File: src/rtl/time_slot_pkg.sv
// Shared widths, FSM encodings and helpers for the slot scheduler.
package time_slot_pkg;

  localparam int unsigned SLOT_ID_W = 8;
  localparam int unsigned CNT_W     = 16;

  typedef logic [1:0] state_t;

  localparam state_t ST_IDLE       = 2'd0;
  localparam state_t ST_WAIT_ALIGN = 2'd1;
  localparam state_t ST_GUARD      = 2'd2;
  localparam state_t ST_ACTIVE     = 2'd3;

  function automatic logic is_aligned(input state_t s);
    return (s == ST_GUARD) || (s == ST_ACTIVE);
  endfunction

endpackage

File: src/rtl/slot_time_decoder.sv
// Decodes slot boundary, in-slot offset and time discontinuity from local time.
module slot_time_decoder #(
  parameter int unsigned P_SLOT_LEN_LOG2 = 10
) (
  input  logic                       i_clk,
  input  logic                       i_rst_n,
  input  logic [63:0]                i_local_time,
  output logic                       o_boundary,
  output logic [P_SLOT_LEN_LOG2-1:0] o_offset,
  output logic                       o_jump
);

  logic [63:0] prev_q;
  logic        prev_vld_q;

  always_ff @(posedge i_clk or negedge i_rst_n) begin
    if (!i_rst_n) begin
      prev_q     <= '0;
      prev_vld_q <= 1'b0;
    end else begin
      prev_q     <= i_local_time;
      prev_vld_q <= 1'b1;
    end
  end

  assign o_offset   = i_local_time[P_SLOT_LEN_LOG2-1:0];
  assign o_boundary = (o_offset == '0);
  // All-ones to zero is a legal +1 step thanks to modulo-2^64 addition.
  assign o_jump     = prev_vld_q && (i_local_time != prev_q + 64'd1);

endmodule

File: src/rtl/time_slot_scheduler.sv
// Aligns slot boundaries to synchronised time, gates the TX window and
// supervises periodic re-synchronisation.
module time_slot_scheduler
  import time_slot_pkg::*;
#(
  parameter int unsigned P_SLOT_LEN_LOG2  = 10,
  parameter int unsigned P_SLOT_NUM_LOG2  = 3,
  parameter int unsigned P_GUARD_LEN      = 64,
  parameter int unsigned P_RESYNC_SLOTS   = 64,
  parameter int unsigned P_RESYNC_TIMEOUT = 8
) (
  input  logic                 i_clk,
  input  logic                 i_rst_n,
  input  logic                 i_stat_rx_status,
  input  logic [63:0]          i_local_time,
  input  logic                 i_slot_start,
  output logic [SLOT_ID_W-1:0] o_slot_id,
  output logic                 o_slot_boundary,
  output logic                 o_tx_window,
  output logic                 o_resync_req,
  output logic                 o_sync_lost,
  output logic [CNT_W-1:0]     o_jump_cnt
);

  localparam logic [P_SLOT_LEN_LOG2-1:0] GUARD_C  = P_SLOT_LEN_LOG2'(P_GUARD_LEN);
  localparam logic [CNT_W-1:0]           RESYNC_C = CNT_W'(P_RESYNC_SLOTS);
  localparam logic [CNT_W-1:0]           TMO_C    = CNT_W'(P_RESYNC_TIMEOUT);

  logic                       boundary, jump;
  logic [P_SLOT_LEN_LOG2-1:0] offset;

  slot_time_decoder #(.P_SLOT_LEN_LOG2(P_SLOT_LEN_LOG2)) u_dec (
    .i_clk        (i_clk),
    .i_rst_n      (i_rst_n),
    .i_local_time (i_local_time),
    .o_boundary   (boundary),
    .o_offset     (offset),
    .o_jump       (jump)
  );

  state_t               state_q, state_d;
  logic [CNT_W-1:0]     slot_cnt_q, slot_cnt_d;
  logic [CNT_W-1:0]     tmo_cnt_q, tmo_cnt_d;
  logic [CNT_W-1:0]     jump_cnt_q, jump_cnt_d;
  logic                 pending_q, pending_d;
  logic                 lost_q, lost_d;
  logic                 bnd_q, bnd_d;
  logic                 tx_q, tx_d;
  logic                 req_q, req_d;
  logic [SLOT_ID_W-1:0] slot_id_q, slot_id_d;
  logic                 timeout;

  // A same-cycle i_slot_start wins over the timeout it would otherwise cancel.
  assign timeout = i_stat_rx_status && !i_slot_start && pending_q && boundary &&
                   (state_q != ST_IDLE) && (tmo_cnt_q + 16'd1 == TMO_C);

  always_comb begin
    state_d    = state_q;
    slot_cnt_d = slot_cnt_q;
    tmo_cnt_d  = tmo_cnt_q;
    jump_cnt_d = jump_cnt_q;
    pending_d  = pending_q;
    lost_d     = lost_q;
    req_d      = 1'b0;

    if (!i_stat_rx_status || timeout) begin
      state_d = ST_IDLE;
    end else begin
      case (state_q)
        ST_IDLE:       if (i_slot_start) state_d = ST_WAIT_ALIGN;
        ST_WAIT_ALIGN: if (boundary && !jump) state_d = ST_GUARD;
        ST_GUARD: begin
          if (jump)                   state_d = ST_WAIT_ALIGN;
          else if (boundary)          state_d = ST_GUARD;
          else if (offset >= GUARD_C) state_d = ST_ACTIVE;
        end
        default: begin
          if (jump)          state_d = ST_WAIT_ALIGN;
          else if (boundary) state_d = ST_GUARD;
        end
      endcase
    end

    bnd_d = i_stat_rx_status && !timeout && !jump && boundary && (state_q != ST_IDLE);

    if (i_stat_rx_status && !timeout && jump && is_aligned(state_q) && (jump_cnt_q != '1))
      jump_cnt_d = jump_cnt_q + 16'd1;

    if (pending_q && boundary && (state_q != ST_IDLE))
      tmo_cnt_d = tmo_cnt_q + 16'd1;

    if (bnd_d && is_aligned(state_q)) begin
      if (slot_cnt_q + 16'd1 == RESYNC_C) begin
        req_d      = 1'b1;
        slot_cnt_d = '0;
        pending_d  = 1'b1;
        tmo_cnt_d  = '0;
      end else begin
        slot_cnt_d = slot_cnt_q + 16'd1;
      end
    end

    if (timeout) begin
      pending_d = 1'b0;
      tmo_cnt_d = '0;
      lost_d    = 1'b1;
    end

    if (i_slot_start) begin
      pending_d = 1'b0;
      tmo_cnt_d = '0;
      lost_d    = 1'b0;
    end

    if (state_d == ST_IDLE) begin
      slot_cnt_d = '0;
      tmo_cnt_d  = '0;
      pending_d  = 1'b0;
    end

    tx_d      = (state_d == ST_ACTIVE);
    slot_id_d = (state_d == ST_IDLE) ? '0
              : SLOT_ID_W'(i_local_time[P_SLOT_LEN_LOG2 +: P_SLOT_NUM_LOG2]);
  end

  always_ff @(posedge i_clk or negedge i_rst_n) begin
    if (!i_rst_n) begin
      state_q    <= ST_IDLE;
      slot_cnt_q <= '0;
      tmo_cnt_q  <= '0;
      jump_cnt_q <= '0;
      pending_q  <= 1'b0;
      lost_q     <= 1'b0;
      bnd_q      <= 1'b0;
      tx_q       <= 1'b0;
      req_q      <= 1'b0;
      slot_id_q  <= '0;
    end else begin
      state_q    <= state_d;
      slot_cnt_q <= slot_cnt_d;
      tmo_cnt_q  <= tmo_cnt_d;
      jump_cnt_q <= jump_cnt_d;
      pending_q  <= pending_d;
      lost_q     <= lost_d;
      bnd_q      <= bnd_d;
      tx_q       <= tx_d;
      req_q      <= req_d;
      slot_id_q  <= slot_id_d;
    end
  end

  assign o_slot_id       = slot_id_q;
  assign o_slot_boundary = bnd_q;
  assign o_tx_window     = tx_q;
  assign o_resync_req    = req_q;
  assign o_sync_lost     = lost_q;
  assign o_jump_cnt      = jump_cnt_q;

endmodule

File: config.mk
export PLATFORM = asap7
export DESIGN_NAME = time_slot_scheduler
export DESIGN_NICKNAME = d
export VERILOG_FILES = /design/src/rtl/time_slot_pkg.sv /design/src/rtl/slot_time_decoder.sv /design/src/rtl/time_slot_scheduler.sv
export SDC_FILE = /design/constraint.sdc
export NUM_CORES = 1
export LEC_CHECK = 0
export ABC_AREA = 1
export BUFFER_PORTS_ARGS = -buffer_cell BUFx2_ASAP7_75t_R
export CORE_MARGIN = 1
export CORE_UTILIZATION = 35
export CORNER = BC
export DETAILED_ROUTE_END_ITERATION = 10
export PLACE_DENSITY = 0.65
export SLEW_MARGIN = 40
export SYNTH_ARGS = -nofsm -noshare
export SYNTH_HDL_FRONTEND = slang
export SYNTH_SLANG_ARGS = --single-unit
File: constraint.sdc
# times in ps, capacitances in fF
create_clock -name i_clk -period 750 [get_ports i_clk]
set_input_delay 150 -clock i_clk [delete_from_list [all_inputs] [get_ports i_clk]]
set_output_delay 150 -clock i_clk [all_outputs]
set_load 0.5 [all_outputs]
Yosys cells after proc, flatten, opt, wreduce, memory -nomap -nowiden
Index checks and enable logic that the tools add are counted.

operators by class
  add/sub/neg operators = 4
  order comparisons = 1
  equality and inequality tests = 8
  mux-type cells = 28
  reductions and logical operators = 32

operators with widths
  operator                 number
  $mux W16                 9
  $add A64 B1 Y64 const B  1
  $ne A64 B64 Y1           1
  $add A16 B1 Y16 const B  3
  $logic_and A1 B1 Y1      17
  $eq A16 B4 Y1 const B    1
  $eq A16 B7 Y1 const B    1
  $mux W2                  8
  $ne A16 B16 Y1 const B   1
  $ge A10 B7 Y1 const B    1
  $logic_not A10 Y1        1
  $mux W1                  9
  $reduce_bool A4 Y1       2
  $eq A2 B2 Y1 const B     3
  $pmux W2 S3              1
  $reduce_bool A2 Y1       3
  $logic_not A1 Y1         4
  $logic_not A2 Y1         2
  $mux W3                  1
  $eq A2 B1 Y1 const B     1
  $logic_or A1 B1 Y1       2
  $reduce_and A2 Y1        1

word-level totals
  register bits after elaboration = 123
  bits of input ports = 68
  output and inout port bits = 28
  logic and storage cells = 85

Longest topological paths before layout
Gate-level depths: netlist (run 1).

  depth in word-level cells = 16
  mapped depth = 20
  depth with buffers taken out = 19

Modules after synthesis
Synthesis (run 1) repeated with hierarchy kept, for this count alone.

unflattened totals
  cells, all modules = 1043
  area total of the unflattened synthesis = 140.172 um^2

by module, submodules not included
  module               times used  cells an instance  area an instance (um^2)  seq. area each (um^2)
  slot_time_decoder    1           592                79.578                   24.640
  time_slot_scheduler  1           451                60.594                   21.987

Worst setup path after synthesis (run 1)
OpenSTA, ideal clock, no wires.

  path type = input to register
  start point = input port i_local_time[3]
  end point = register tmo_cnt_q[15]
  setup time = 15.0 ps
  data arrival time = 408.4 ps
  required time = 735.0 ps
  setup slack = 326.6 ps
  stages on the path = 18
  path buffers = 2
  cell sequence = XNOR2x2 > OA21x2 > OAI21x1 > NAND2x1 > NOR2x1 > NAND2x1 > NOR2x1 > NAND2x1 > NOR2x1 > NAND2x1 > NOR2x1 > AOI21x1 > OAI21x1 > AOI21x1 > NOR2x2 > BUFx6f > BUFx12f > NOR2x2

between the ends
  elaborated cells between the ends (all ways) = 33
  classes of those cells = order compare: 1; eq/ne: 1; mux: 14; reduce/logical: 17

RTL lines
  item                                                   line                        source
  start, declared                                        time_slot_scheduler.sv:15   input logic [63:0] i_local_time,
  branches (longest 6 deep; another with $ge A10 B7 Y1)  n/a
  $mux W2 (*)                                            time_slot_scheduler.sv:66   if (!i_stat_rx_status || timeout) begin
  via state_d[0]                                         time_slot_scheduler.sv:41   state_t state_q, state_d;
  $logic_not A2 Y1 (*)                                   time_slot_scheduler.sv:115  if (state_d == ST_IDLE) begin
  $mux W16 (*)                                           time_slot_scheduler.sv:115
  via tmo_cnt_d[15]                                      time_slot_scheduler.sv:43   logic [CNT_W-1:0] tmo_cnt_q, tmo_cnt_d;
  end signal, assigned                                   time_slot_scheduler.sv:141  tmo_cnt_q <= tmo_cnt_d;
  end, declared                                          time_slot_scheduler.sv:43

Mark *: on every way through the listed nets, which the timed path passes.
A chain may end at the register's enable or synchronous reset.

Final worst setup path (run 1)
  start point = register u_dec.prev_q[0]
  end point = register tmo_cnt_q[8]

between the ends
  longest elaborated chain between the ends = 12
  elaborated cells between the ends (all ways) = 19
  classes of those cells = add/sub: 1; eq/ne: 1; mux: 9; reduce/logical: 8

RTL lines
  item                              line                                                  source
  start, declared                   slot_time_decoder.sv:13                               logic [63:0] prev_q;
  start signal, assigned            slot_time_decoder.sv:21                               prev_q <= i_local_time;
  $add A64 B1 Y64 (*)               slot_time_decoder.sv:29                               assign o_jump = prev_vld_q && (i_local_time != prev_q + 64'd1);
  $ne A64 B64 Y1 (*)                slot_time_decoder.sv:29
  $logic_and A1 B1 Y1 (*)           slot_time_decoder.sv:29
  $logic_not A1 Y1                  time_slot_scheduler.sv:71, time_slot_scheduler.sv:84
  $logic_and A1 B1 Y1 (3 in a row)  time_slot_scheduler.sv:84                             bnd_d = i_stat_rx_status && !timeout && !jump && boundary && (state_q != ST_IDLE);
  $logic_and A1 B1 Y1               time_slot_scheduler.sv:92                             if (bnd_d && is_aligned(state_q)) begin
  $mux W16                          time_slot_scheduler.sv:92
  $mux W16                          time_slot_scheduler.sv:103                            if (timeout) begin
  $mux W16                          time_slot_scheduler.sv:109                            if (i_slot_start) begin
  $mux W16 (*)                      time_slot_scheduler.sv:115
  via tmo_cnt_d[8]                  time_slot_scheduler.sv:43

The timed path passes the listed nets; every way through them passes the cells marked *.

==> flow_summary.json, run 1 <==
{
  "tightest_slew_ps": 166,
  "drt_first_iter_violations": 160,
  "holdPathEnd": "o_sync_lost",
  "regToRegSetupSlack_ps": 272,
  "cpMostUsedCell": "NOR2x1",
  "clk_path_buf_depth": 2,
  "fp.dieH_um": 21.8,
  "layout.nets": 1307,
  "fmax_ghz": 2.09,
  "clk_latency_ps": 64,
  "synth_top_area_cell": "DFFASRHQNx1",
  "path_max_fanout": 29,
  "synth_top_area_share_pct": 33.9,
  "cp-start-kind": "register",
  "dr.pass1.iters": 4,
  "final_cells": 1398,
  "cts_root_buf": "BUFx4",
  "busiest_layer": "M2",
  "cts_hold_buf": 0,
  "synth.ff_latch_count": 123,
  "rsz0062_at_grt": "no",
  "setup_viol": 0,
  "powerDensity_nw_per_um2": 3620,
  "skew_ps": 4.03,
  "drc": 0,
  "min_period_ps": 478,
  "dp_hpwl_um": 2260,
  "setup_tns_ps": 0,
  "postCtsResizedCells": 0,
  "routed_wirelength_um": 2780,
  "syn_avg_cell_area_um2": 0.135,
  "end_kind": "register",
  "netlist_top_cells_area": "DFFASRHQNx1, NOR2x1, XOR2x2, NAND2x1, XNOR2x2",
  "wl_per_cell_um": 1.99,
  "core_area_um2": 390,
  "hold_ws_ps": 38.7,
  "grt_use_m4_pct": 2.20,
  "viasPerCell": 6.24,
  "cts_tree": "done",
  "maxSlewHeadroom_pct": 48.1,
  "r2r_end": "tmo_cnt_q[8]",
  "port_buffers": 90,
  "whs_path_depth": 1,
  "netlist-cell-type-count": 31,
  "die_w_um": 21.8,
  "gr-usage-m3_pct": 14.8,
  "place_inst": 1365,
  "fin_crit_sh_pct": 63.7,
  "worst_path_max_delay_cell": "NOR2x2",
  "layout-drive-gt1-share_pct": 28.0,
  "p_leak_uw": 0.0885,
  "crit_path_cell_trace": "NOR2x2, NAND2x2, NOR2x2, NAND2x2, NOR2x2, NAND2x1, XOR2x2, NOR2x1, NAND2x1, NOR2x1, NAND2x1, NOR2x1, AOI21x1, NOR2x1, AND2x2, NOR2x2, NOR2x1",
  "reg2reg_from": "u_dec.prev_q[0]",
  "layout_commonest_cell": "NOR2x1",
  "start_util_pct": 35.3,
  "arrival_ps": 531,
  "crit_path_max_incr_delay_ps": 65,
  "status": "finished clean",
  "dieArea_um2": 477,
  "grt_pass1_vias": 8459,
  "num_vias": 8727,
  "ff2ff_path_depth": 17,
  "gr-usage-m2_pct": 16.1,
  "grt_max_degree": 66,
  "hold_start": "o_sync_lost",
  "slew_viol_final": 0,
  "yosys_warnings": 1,
  "grt_pass1_wl_um": 4340,
  "grt_usage_pct": 7.26,
  "postCtsSetupBuffers": 0,
  "required_ps": 803,
  "path_class": "register to register",
  "cap_viol_max_count": 0,
  "finalHoldViolations": 0,
  "clk_pin_slew_ps": 12,
  "rows": 73,
  "overflow": 0,
  "cts_max_level": 4,
  "syn_area_um2": 138,
  "netlist_instances": 1016,
  "ys_seq_area_share_pct": 33.9,
  "routabilityCongestion": 0.594,
  "clkSinkCount": 123,
  "numCtsBuffers": 17,
  "final_cell_mix": "NOR2x1, NAND2x1, TIEHIx1",
  "max-vdd-ir-drop_v": 0.00178,
  "ios": 96,
  "syn_to_final_growth_pct": 15.3,
  "diodes": 0,
  "hold_class": "register to register",
  "ant_nets": 0
}
cell usage after synthesis:
cell         instances
OR2x2                4
BUFx3                1
AOI211x1             2
TIELOx1              1
DFFASRHQNx1        123
AND3x1              18
OA21x2              20
XOR2x2             113
NOR2x1             224
OAI21x1             42
INVx1              109
AND2x2              23
AND5x1               2
OAI22x1              1
OA211x2              4
NOR2x2              18
BUFx6f               2
OR4x1                5
BUFx2               15
AO21x1              12
AND4x1              15
NOR3x1               9
BUFx12f              1
AOI21x1             17
OR3x1                2
NAND3x1             29
OR5x1                2
TIEHIx1              1
NAND2x2              5
XNOR2x2             35
NAND2x1            161
registers in the layout (all words and copies together), names as in the netlist, 2 cells and up:
signal        flops
o_jump_cnt       16
o_slot_id         3
slot_cnt_q       16
state_q           2
tmo_cnt_q        16
u_dec.prev_q     64
stage by stage:
stage	utilization (%)	cell area (um^2)	power [uW]	worst slack (ps)
after detailed placement	39.3	153	295	223
after floorplan	-	143	273	327
after global placement	39.1	152	295	218
after global routing	40.7	159	593	255
final	40.7	159	574	272
after CTS	40.7	158	579	278
power by group:
group | switching (uW) | internal (uW) | total, uW
Sequential | 9.57 | 180 | 190
Combinational | 51.6 | 49.8 | 101
Clock | 116 | 167 | 283
worst max-delay path by stage:
stage | start | to | slack, ps | cells after the start
6_report | u_dec.prev_q[0] | tmo_cnt_q[8] | 272 | 17
5_1_grt | u_dec.prev_q[0] | tmo_cnt_q[11] | 255 | 17
4_1_cts | u_dec.prev_q[0] | tmo_cnt_q[6] | 278 | 17
3_5_place_dp | i_local_time[4] | tmo_cnt_q[6] | 223 | 13
3_3_place_gp | i_local_time[4] | slot_cnt_q[13] | 218 | 14
2_1_floorplan | i_local_time[3] | tmo_cnt_q[15] | 327 | 18
kinds of logic (layout without fill, tap and decap cells):
| group | after synthesis | count (layout) | synth area share [%] |
|---|---|---|---|
| xor+xnor | 148 | 148 | 17.2 |
| flops | 123 | 123 | 33.9 |
| other cells | 2 | 129 | 0.0636 |
| compound gates | 98 | 98 | 7.94 |
| buf+inv | 128 | 237 | 4.72 |
| simple gates | 517 | 517 | 36.1 |
critical path, delay by kind of cell, from the launching register on:
kind            cells  cell delay (ps)
compound gates      1               36
xor+xnor            1               26
flops               1               53
simple gates       15              319
final cells by class:
cell class	instances	area, um^2
sequential	123	46.6
clock inverter	10	1.17
fill	1952	231
multi-input combinational	763	84.4
inverter	109	4.77
clock buffer	22	4.26
tap	146	4.26
tie	129	5.64
timing repair buffer	96	7.57
per-layer routing:
metal  up-vias  wire length [um]  share of wire (%)
M7           -                 0                  0
M6           0                 0                  0
M5           0                93                3.3
M1        3461                 -                  -
M3         344              1410                 51
M2        4841              1090                 39
M4          81               191                6.9
Power figures use the tool's default switching activity.
==> inputs of run 2 (changes only) <==
Settings changed: ABC_AREA 1 to 0, PLACE_DENSITY 0.65 to 0.67.
Clock period 750 ps to 400 ps, I/O delays scaled along.
==> run 2 against run 1 <==
  * Utilization rose by 2.5 points
  * Area after synthesis is 19% lower
  * Sequential power increased by 91%
  * Critical path depth is 5 lower
  * Highest routed layer unchanged
  * Sequential share of layout area increased by 5.1 points
  * Critical path type unchanged
  * Die area fell by 17%
  * Clock-buffer cell count down 2
  * Synthesized cell count down 29%
  * Register-to-register slack worse by 260 ps
  * Fmax rose by 23%
  * Non-clock buffer count grew 40
  * Sequential cell count stayed put
==> flow_summary.json, run 2 <==
{
  "path_buf_inv": 2,
  "routed_wirelength_um": 2520,
  "crit_path_max_incr_delay_ps": 52,
  "syn_avg_cell_area_um2": 0.154,
  "cp-start-kind": "register",
  "fin_util_pct": 43.3,
  "worst_path_max_delay_cell": "DFFASRHQNx1",
  "yosys_warnings": 1,
  "routabilityCongestion": 0.583,
  "required_ps": 449,
  "arrival_ps": 438,
  "port_buffers": 90,
  "synth_top_area_share_pct": 41.6,
  "synth-main-ff-cell": "DFFASRHQNx1",
  "clk_latency_ps": 63,
  "status": "finished clean",
  "path_class": "register to register",
  "clk_pin_slew_ps": 12,
  "fp.dieH_um": 19.9,
  "clk_path_buf_depth": 2,
  "syn_to_final_growth_pct": 20.6,
  "layout-drive-gt1-share_pct": 34.3,
  "regToRegSetupSlack_ps": 11,
  "tightest_slew_ps": 108,
  "final_cell_mix": "TIEHIx1, DFFASRHQNx1, BUFx2",
  "fmax_ghz": 2.57,
  "overflow": 0,
  "ios": 96,
  "cpLargestDelayFamily": "simple AND/OR/NAND/NOR gates",
  "clkSinkCount": 123,
  "skew_ps": 3.98,
  "top_layer": "M5",
  "cts_max_level": 4,
  "crit_path_cell_trace": "OR4x1, OR5x1, OR4x1, BUFx4f, OAI21x1, AND5x1, AND5x1, AND4x2, AOI211x1, BUFx3, NAND2x1, XNOR2x2",
  "grt_usage_pct": 7.83,
  "grt_pass1_vias": 7539,
  "viasPerCell": 7.39,
  "layout.nets": 1047,
  "route.m4.wl_um": 265,
  "dieArea_um2": 396,
  "start_util_pct": 35.9,
  "synth_top_area_cell": "DFFASRHQNx1",
  "reg2reg_from": "u_dec.prev_q[14]",
  "powerDensity_nw_per_um2": 7780,
  "path_max_fanout": 11,
  "maxSlewHeadroom_pct": 66.4,
  "rows": 65,
  "regMostFlops": "u_dec.prev_q",
  "fin_crit_sh_pct": 97.2,
  "wl_per_cell_um": 2.25,
  "cap_viol_max_count": 0,
  "ff2ff_path_depth": 12,
  "synth.ff_latch_count": 123,
  "cts_hold_buf": 0,
  "ant_nets": 0,
  "power_uw": 1050,
  "drt_first_iter_violations": 210,
  "grt_pass1_wl_um": 3870,
  "p_leak_uw": 0.0740,
  "largest_reg_flops": 64,
  "dr.pass1.iters": 4,
  "core_area_um2": 313,
  "synthMostInstantiatedCell": "DFFASRHQNx1",
  "syn_area_um2": 112,
  "finalHoldViolations": 0,
  "slew_viol_final": 0,
  "worst_slack_ps": 11.4,
  "whs_path_depth": 1,
  "cts_tree": "done",
  "grt_max_degree": 124,
  "holdPathEnd": "u_dec.prev_q[23]",
  "ys_seq_area_share_pct": 41.6,
  "max-vdd-ir-drop_v": 0.00291,
  "rsz0062_at_grt": "no",
  "r2r_end": "o_jump_cnt[11]",
  "netlist-cell-type-count": 39,
  "netlist_top_cells_area": "DFFASRHQNx1, XNOR2x2, OR4x1, OR3x1, XOR2x2",
  "pre_cts_ws_ps": 4.58,
  "wirelength_m2_um": 956,
  "yosys-top-cells-count": "DFFASRHQNx1, OR3x1, OR4x1, XNOR2x2, INVx1",
  "ys_async_sr_fraction_pct": 100,
  "hold_start": "i_local_time[23]",
  "hold_class": "input port to register",
  "num_vias": 8293,
  "die_w_um": 19.9,
  "setup_viol": 0,
  "hold_ws_ps": 16.8,
  "cts_root_buf": "BUFx4",
  "layout_commonest_cell": "TIEHIx1",
  "dp_hpwl_um": 1900,
  "drc": 0,
  "netlist_instances": 726,
  "diodes": 0,
  "wl_m3_um": 1200,
  "end_kind": "register",
  "setup_tns_ps": 0,
  "min_period_ps": 389,
  "numCtsBuffers": 17
}
## run 2: power by group
group | internal (uW) | switching (uW)
logic | 91.1 | 83.3
clock network | 299 | 217
registers | 344 | 18.2
## run 2: per-layer routing
layer	vias to the layer above	global-route usage (%)
M1	3036	-
M2	4639	18.2
M3	537	14.8
M4	81	2.63
M5	0	2.83
M6	0	0
M7	-	0
## run 2: final cells by class
class | count | area (um^2)
flip-flops and latches | 123 | 46.6
fillers | 1558 | 177
clock inverters | 12 | 1.05
clock buffers | 20 | 4.01
inverters | 43 | 1.88
well taps | 130 | 3.79
repair buffers | 136 | 11.3
tie cells | 129 | 5.64
multi-input cells | 529 | 61.0
## run 2: kinds of logic after synthesis
kind of cell | after synthesis | synth area share [%]
buf+inv | 73 | 4.07
xor+xnor | 114 | 16.4
flops | 123 | 41.6
simple gates | 333 | 29.1
other cells | 2 | 0.0780
compound gates | 81 | 8.84
## run 2: timing repair
action                     in CTS  in global routing
setup endpoints to repair       0                 31
setup buffers                   0                  5
resized for setup               0                  2
## run 2: stage by stage
stage                     instances  area, um^2
final                          1122         135
after global routing           1122         135
after CTS                      1114         134
after detailed placement       1082         129
after global placement         1082         129
after floorplan                 853         118
## run 2: worst max-delay path by stage
stage,from,end,slack (ps),depth (start not counted)
after floorplan,u_dec.prev_q[0],o_jump_cnt[14],19,12
after detailed placement,u_dec.prev_q[15],slot_cnt_q[0],5,12
after CTS,u_dec.prev_q[3],tmo_cnt_q[13],0.5,12
after global routing,u_dec.prev_q[15],o_jump_cnt[8],0.2,12
final,u_dec.prev_q[14],o_jump_cnt[11],11,12
after global placement,u_dec.prev_q[15],slot_cnt_q[0],7,12
==> inputs of run 3 (changes only) <==
Clock period 400 ps to 320 ps, I/O delays scaled along.
==> run 3 against run 2 <==
  * The flow now finishes with violations (setup timing)
  * Setup slack got worse by 61 ps
  * Fmax is 5.2% higher
  * Global-route usage increased by 0.90 points
  * Utilization up 6.0 points
  * Highest routed layer unchanged
==> flow_summary.json, run 3 (same netlist as run 2, synthesis figures left out) <==
{
  "cp-start-kind": "register",
  "numCtsBuffers": 17,
  "die_w_um": 19.9,
  "tightest_slew_ps": 148,
  "drc": 0,
  "pre_cts_ws_ps": -50.8,
  "p_leak_uw": 0.0947,
  "routed_wirelength_um": 2810,
  "gr-usage-m3_pct": 17.3,
  "arrival_ps": 416,
  "setup_viol": 54,
  "clkSinkCount": 123,
  "start_util_pct": 35.9,
  "grt_use_m4_pct": 2.72,
  "ant_nets": 0,
  "cts_max_level": 4,
  "rows": 65,
  "ios": 96,
  "hold_class": "input port to register",
  "grt_max_degree": 53,
  "rsz0062_at_grt": "yes",
  "layout_commonest_cell": "BUFx3",
  "maxSlewHeadroom_pct": 53.7,
  "share_clk_of_total_power_pct": 49.1,
  "largest_reg_flops": 64,
  "grt_pass1_wl_um": 4320,
  "path_max_fanout": 5,
  "worst_slack_ps": -49.3,
  "diodes": 0,
  "netSwitchingPower_uw": 379,
  "swShare_pct": 26.7,
  "internal_power_uw": 1040,
  "powerDensity_nw_per_um2": 9200,
  "setup_tns_ps": -2225,
  "grt_usage_pct": 8.73,
  "clk_path_buf_depth": 2,
  "dieArea_um2": 396,
  "clk_pin_slew_ps": 11,
  "wl_per_cell_um": 2.12,
  "busiest_layer": "M2",
  "viasPerCell": 7.01,
  "cts_root_buf": "BUFx4",
  "core_area_um2": 313,
  "overflow": 0,
  "path_class": "register to register",
  "seqPwrFrac_pct": 31.6,
  "layout-drive-gt1-share_pct": 46.2,
  "layout.nets": 1252,
  "dp_hpwl_um": 2110,
  "routabilityCongestion": 0.596,
  "max-vdd-ir-drop_v": 0.00336,
  "fin_crit_sh_pct": 115,
  "slew_viol_final": 0,
  "grt_pass1_vias": 8432,
  "min_period_ps": 369,
  "skew_ps": 3.91,
  "drt_first_iter_violations": 287,
  "end_kind": "register",
  "fmax_ghz": 2.71,
  "clk_latency_ps": 63,
  "power_frac_comb_pct": 19.2,
  "cts_tree": "done",
  "fp.dieH_um": 19.9,
  "port_buffers": 90,
  "syn_to_final_growth_pct": 37.3,
  "violations": "setup timing",
  "gr-usage-m2_pct": 20.4,
  "cap_viol_max_count": 0,
  "required_ps": 367,
  "status": "finished with violations",
  "final_cell_mix": "BUFx3, BUFx2, TIEHIx1",
  "dr.pass1.iters": 4,
  "finalHoldViolations": 0,
  "regMostFlops": "u_dec.prev_q",
  "num_vias": 9290
}
run 3: changes by cell type in the layout (fill, tap and decap cells not counted), moves of 4 or more:
cell	before	now
BUFx2	89	141
BUFx3	41	188
BUFx6f	3	12
INVx5	4	0
run 3: stage by stage:
stage	hold WS, ps	total power [uW]	cells	util, %	instance area (um^2)
CTS	0.0848	1420	1300	48.5	152
detailed placement	41.3	706	1223	45.3	142
floorplan	39.3	611	853	-	118
global placement	40.8	706	1223	45.3	142
finish	4.08	1420	1326	49.2	154
global route	0.0945	1450	1326	49.2	154
run 3: what timing repair did:
item                       4_1_cts  5_1_grt
pin swaps                       40       36
setup buffers                   10        6
cloned                           6        2
setup endpoints to repair       57       57
resized for setup               13        5
hold buffers                    30       18
hold endpoints to repair        30       18
run 3: final cells by class:
cell class / instances / area, um^2
Tap cell: 130 / 3.79
Clock buffer: 28 / 5.28
Inverter: 43 / 1.90
Sequential cell: 123 / 46.6
Multi-Input combinational cell: 531 / 62.1
Timing Repair Buffer: 339 / 28.4
Clock inverter: 3 / 0.233
Tie cell: 129 / 5.64
Fill cell: 1592 / 159
run 3: final timing paths:
kind / from / endpoint / slack (ps) / cells past startpoint
hold reg to reg: o_jump_cnt[15] / o_jump_cnt[15] / 41 / 1
setup / recovery: u_dec.prev_q[7] / o_jump_cnt[12] / -49 / 13
setup reg to reg: u_dec.prev_q[7] / o_jump_cnt[12] / -49 / 13
max in group asynchronous: i_rst_n / u_dec.prev_q[30] / 213 / 2
min in group asynchronous: i_rst_n / tmo_cnt_q[14] / 16 / 1
hold / removal: i_local_time[0] / u_dec.prev_q[0] / 4 / 1
run 3: layer usage:
metal,up-vias,wire (um)
M1,3446,-
M2,5201,1080
M3,568,1370
M4,75,284
M5,0,75
M6,0,0
M7,-,0
run 3: power groups by stage:
stage                     clock [uW]  sequential (uW)  combinational [uW]
after floorplan                    0              460                 150
after global placement             0              456                 250
after detailed placement           0              456                 250
after CTS                        706              448                 265
after global routing             722              449                 283
final                            696              448                 273
run 3: critical path, stage by stage (launching register included):
cell and delay [ps]:
DFFASRHQNx1 50, BUFx3 20, OR4x1 30, OR4x1 33, OR3x1 30, BUFx3 20
OAI21x1 10, AND3x1 17, AND5x1 30, AND4x2 33, BUFx3 16, AO211x2 24
OR3x1 15, XNOR2x2 21
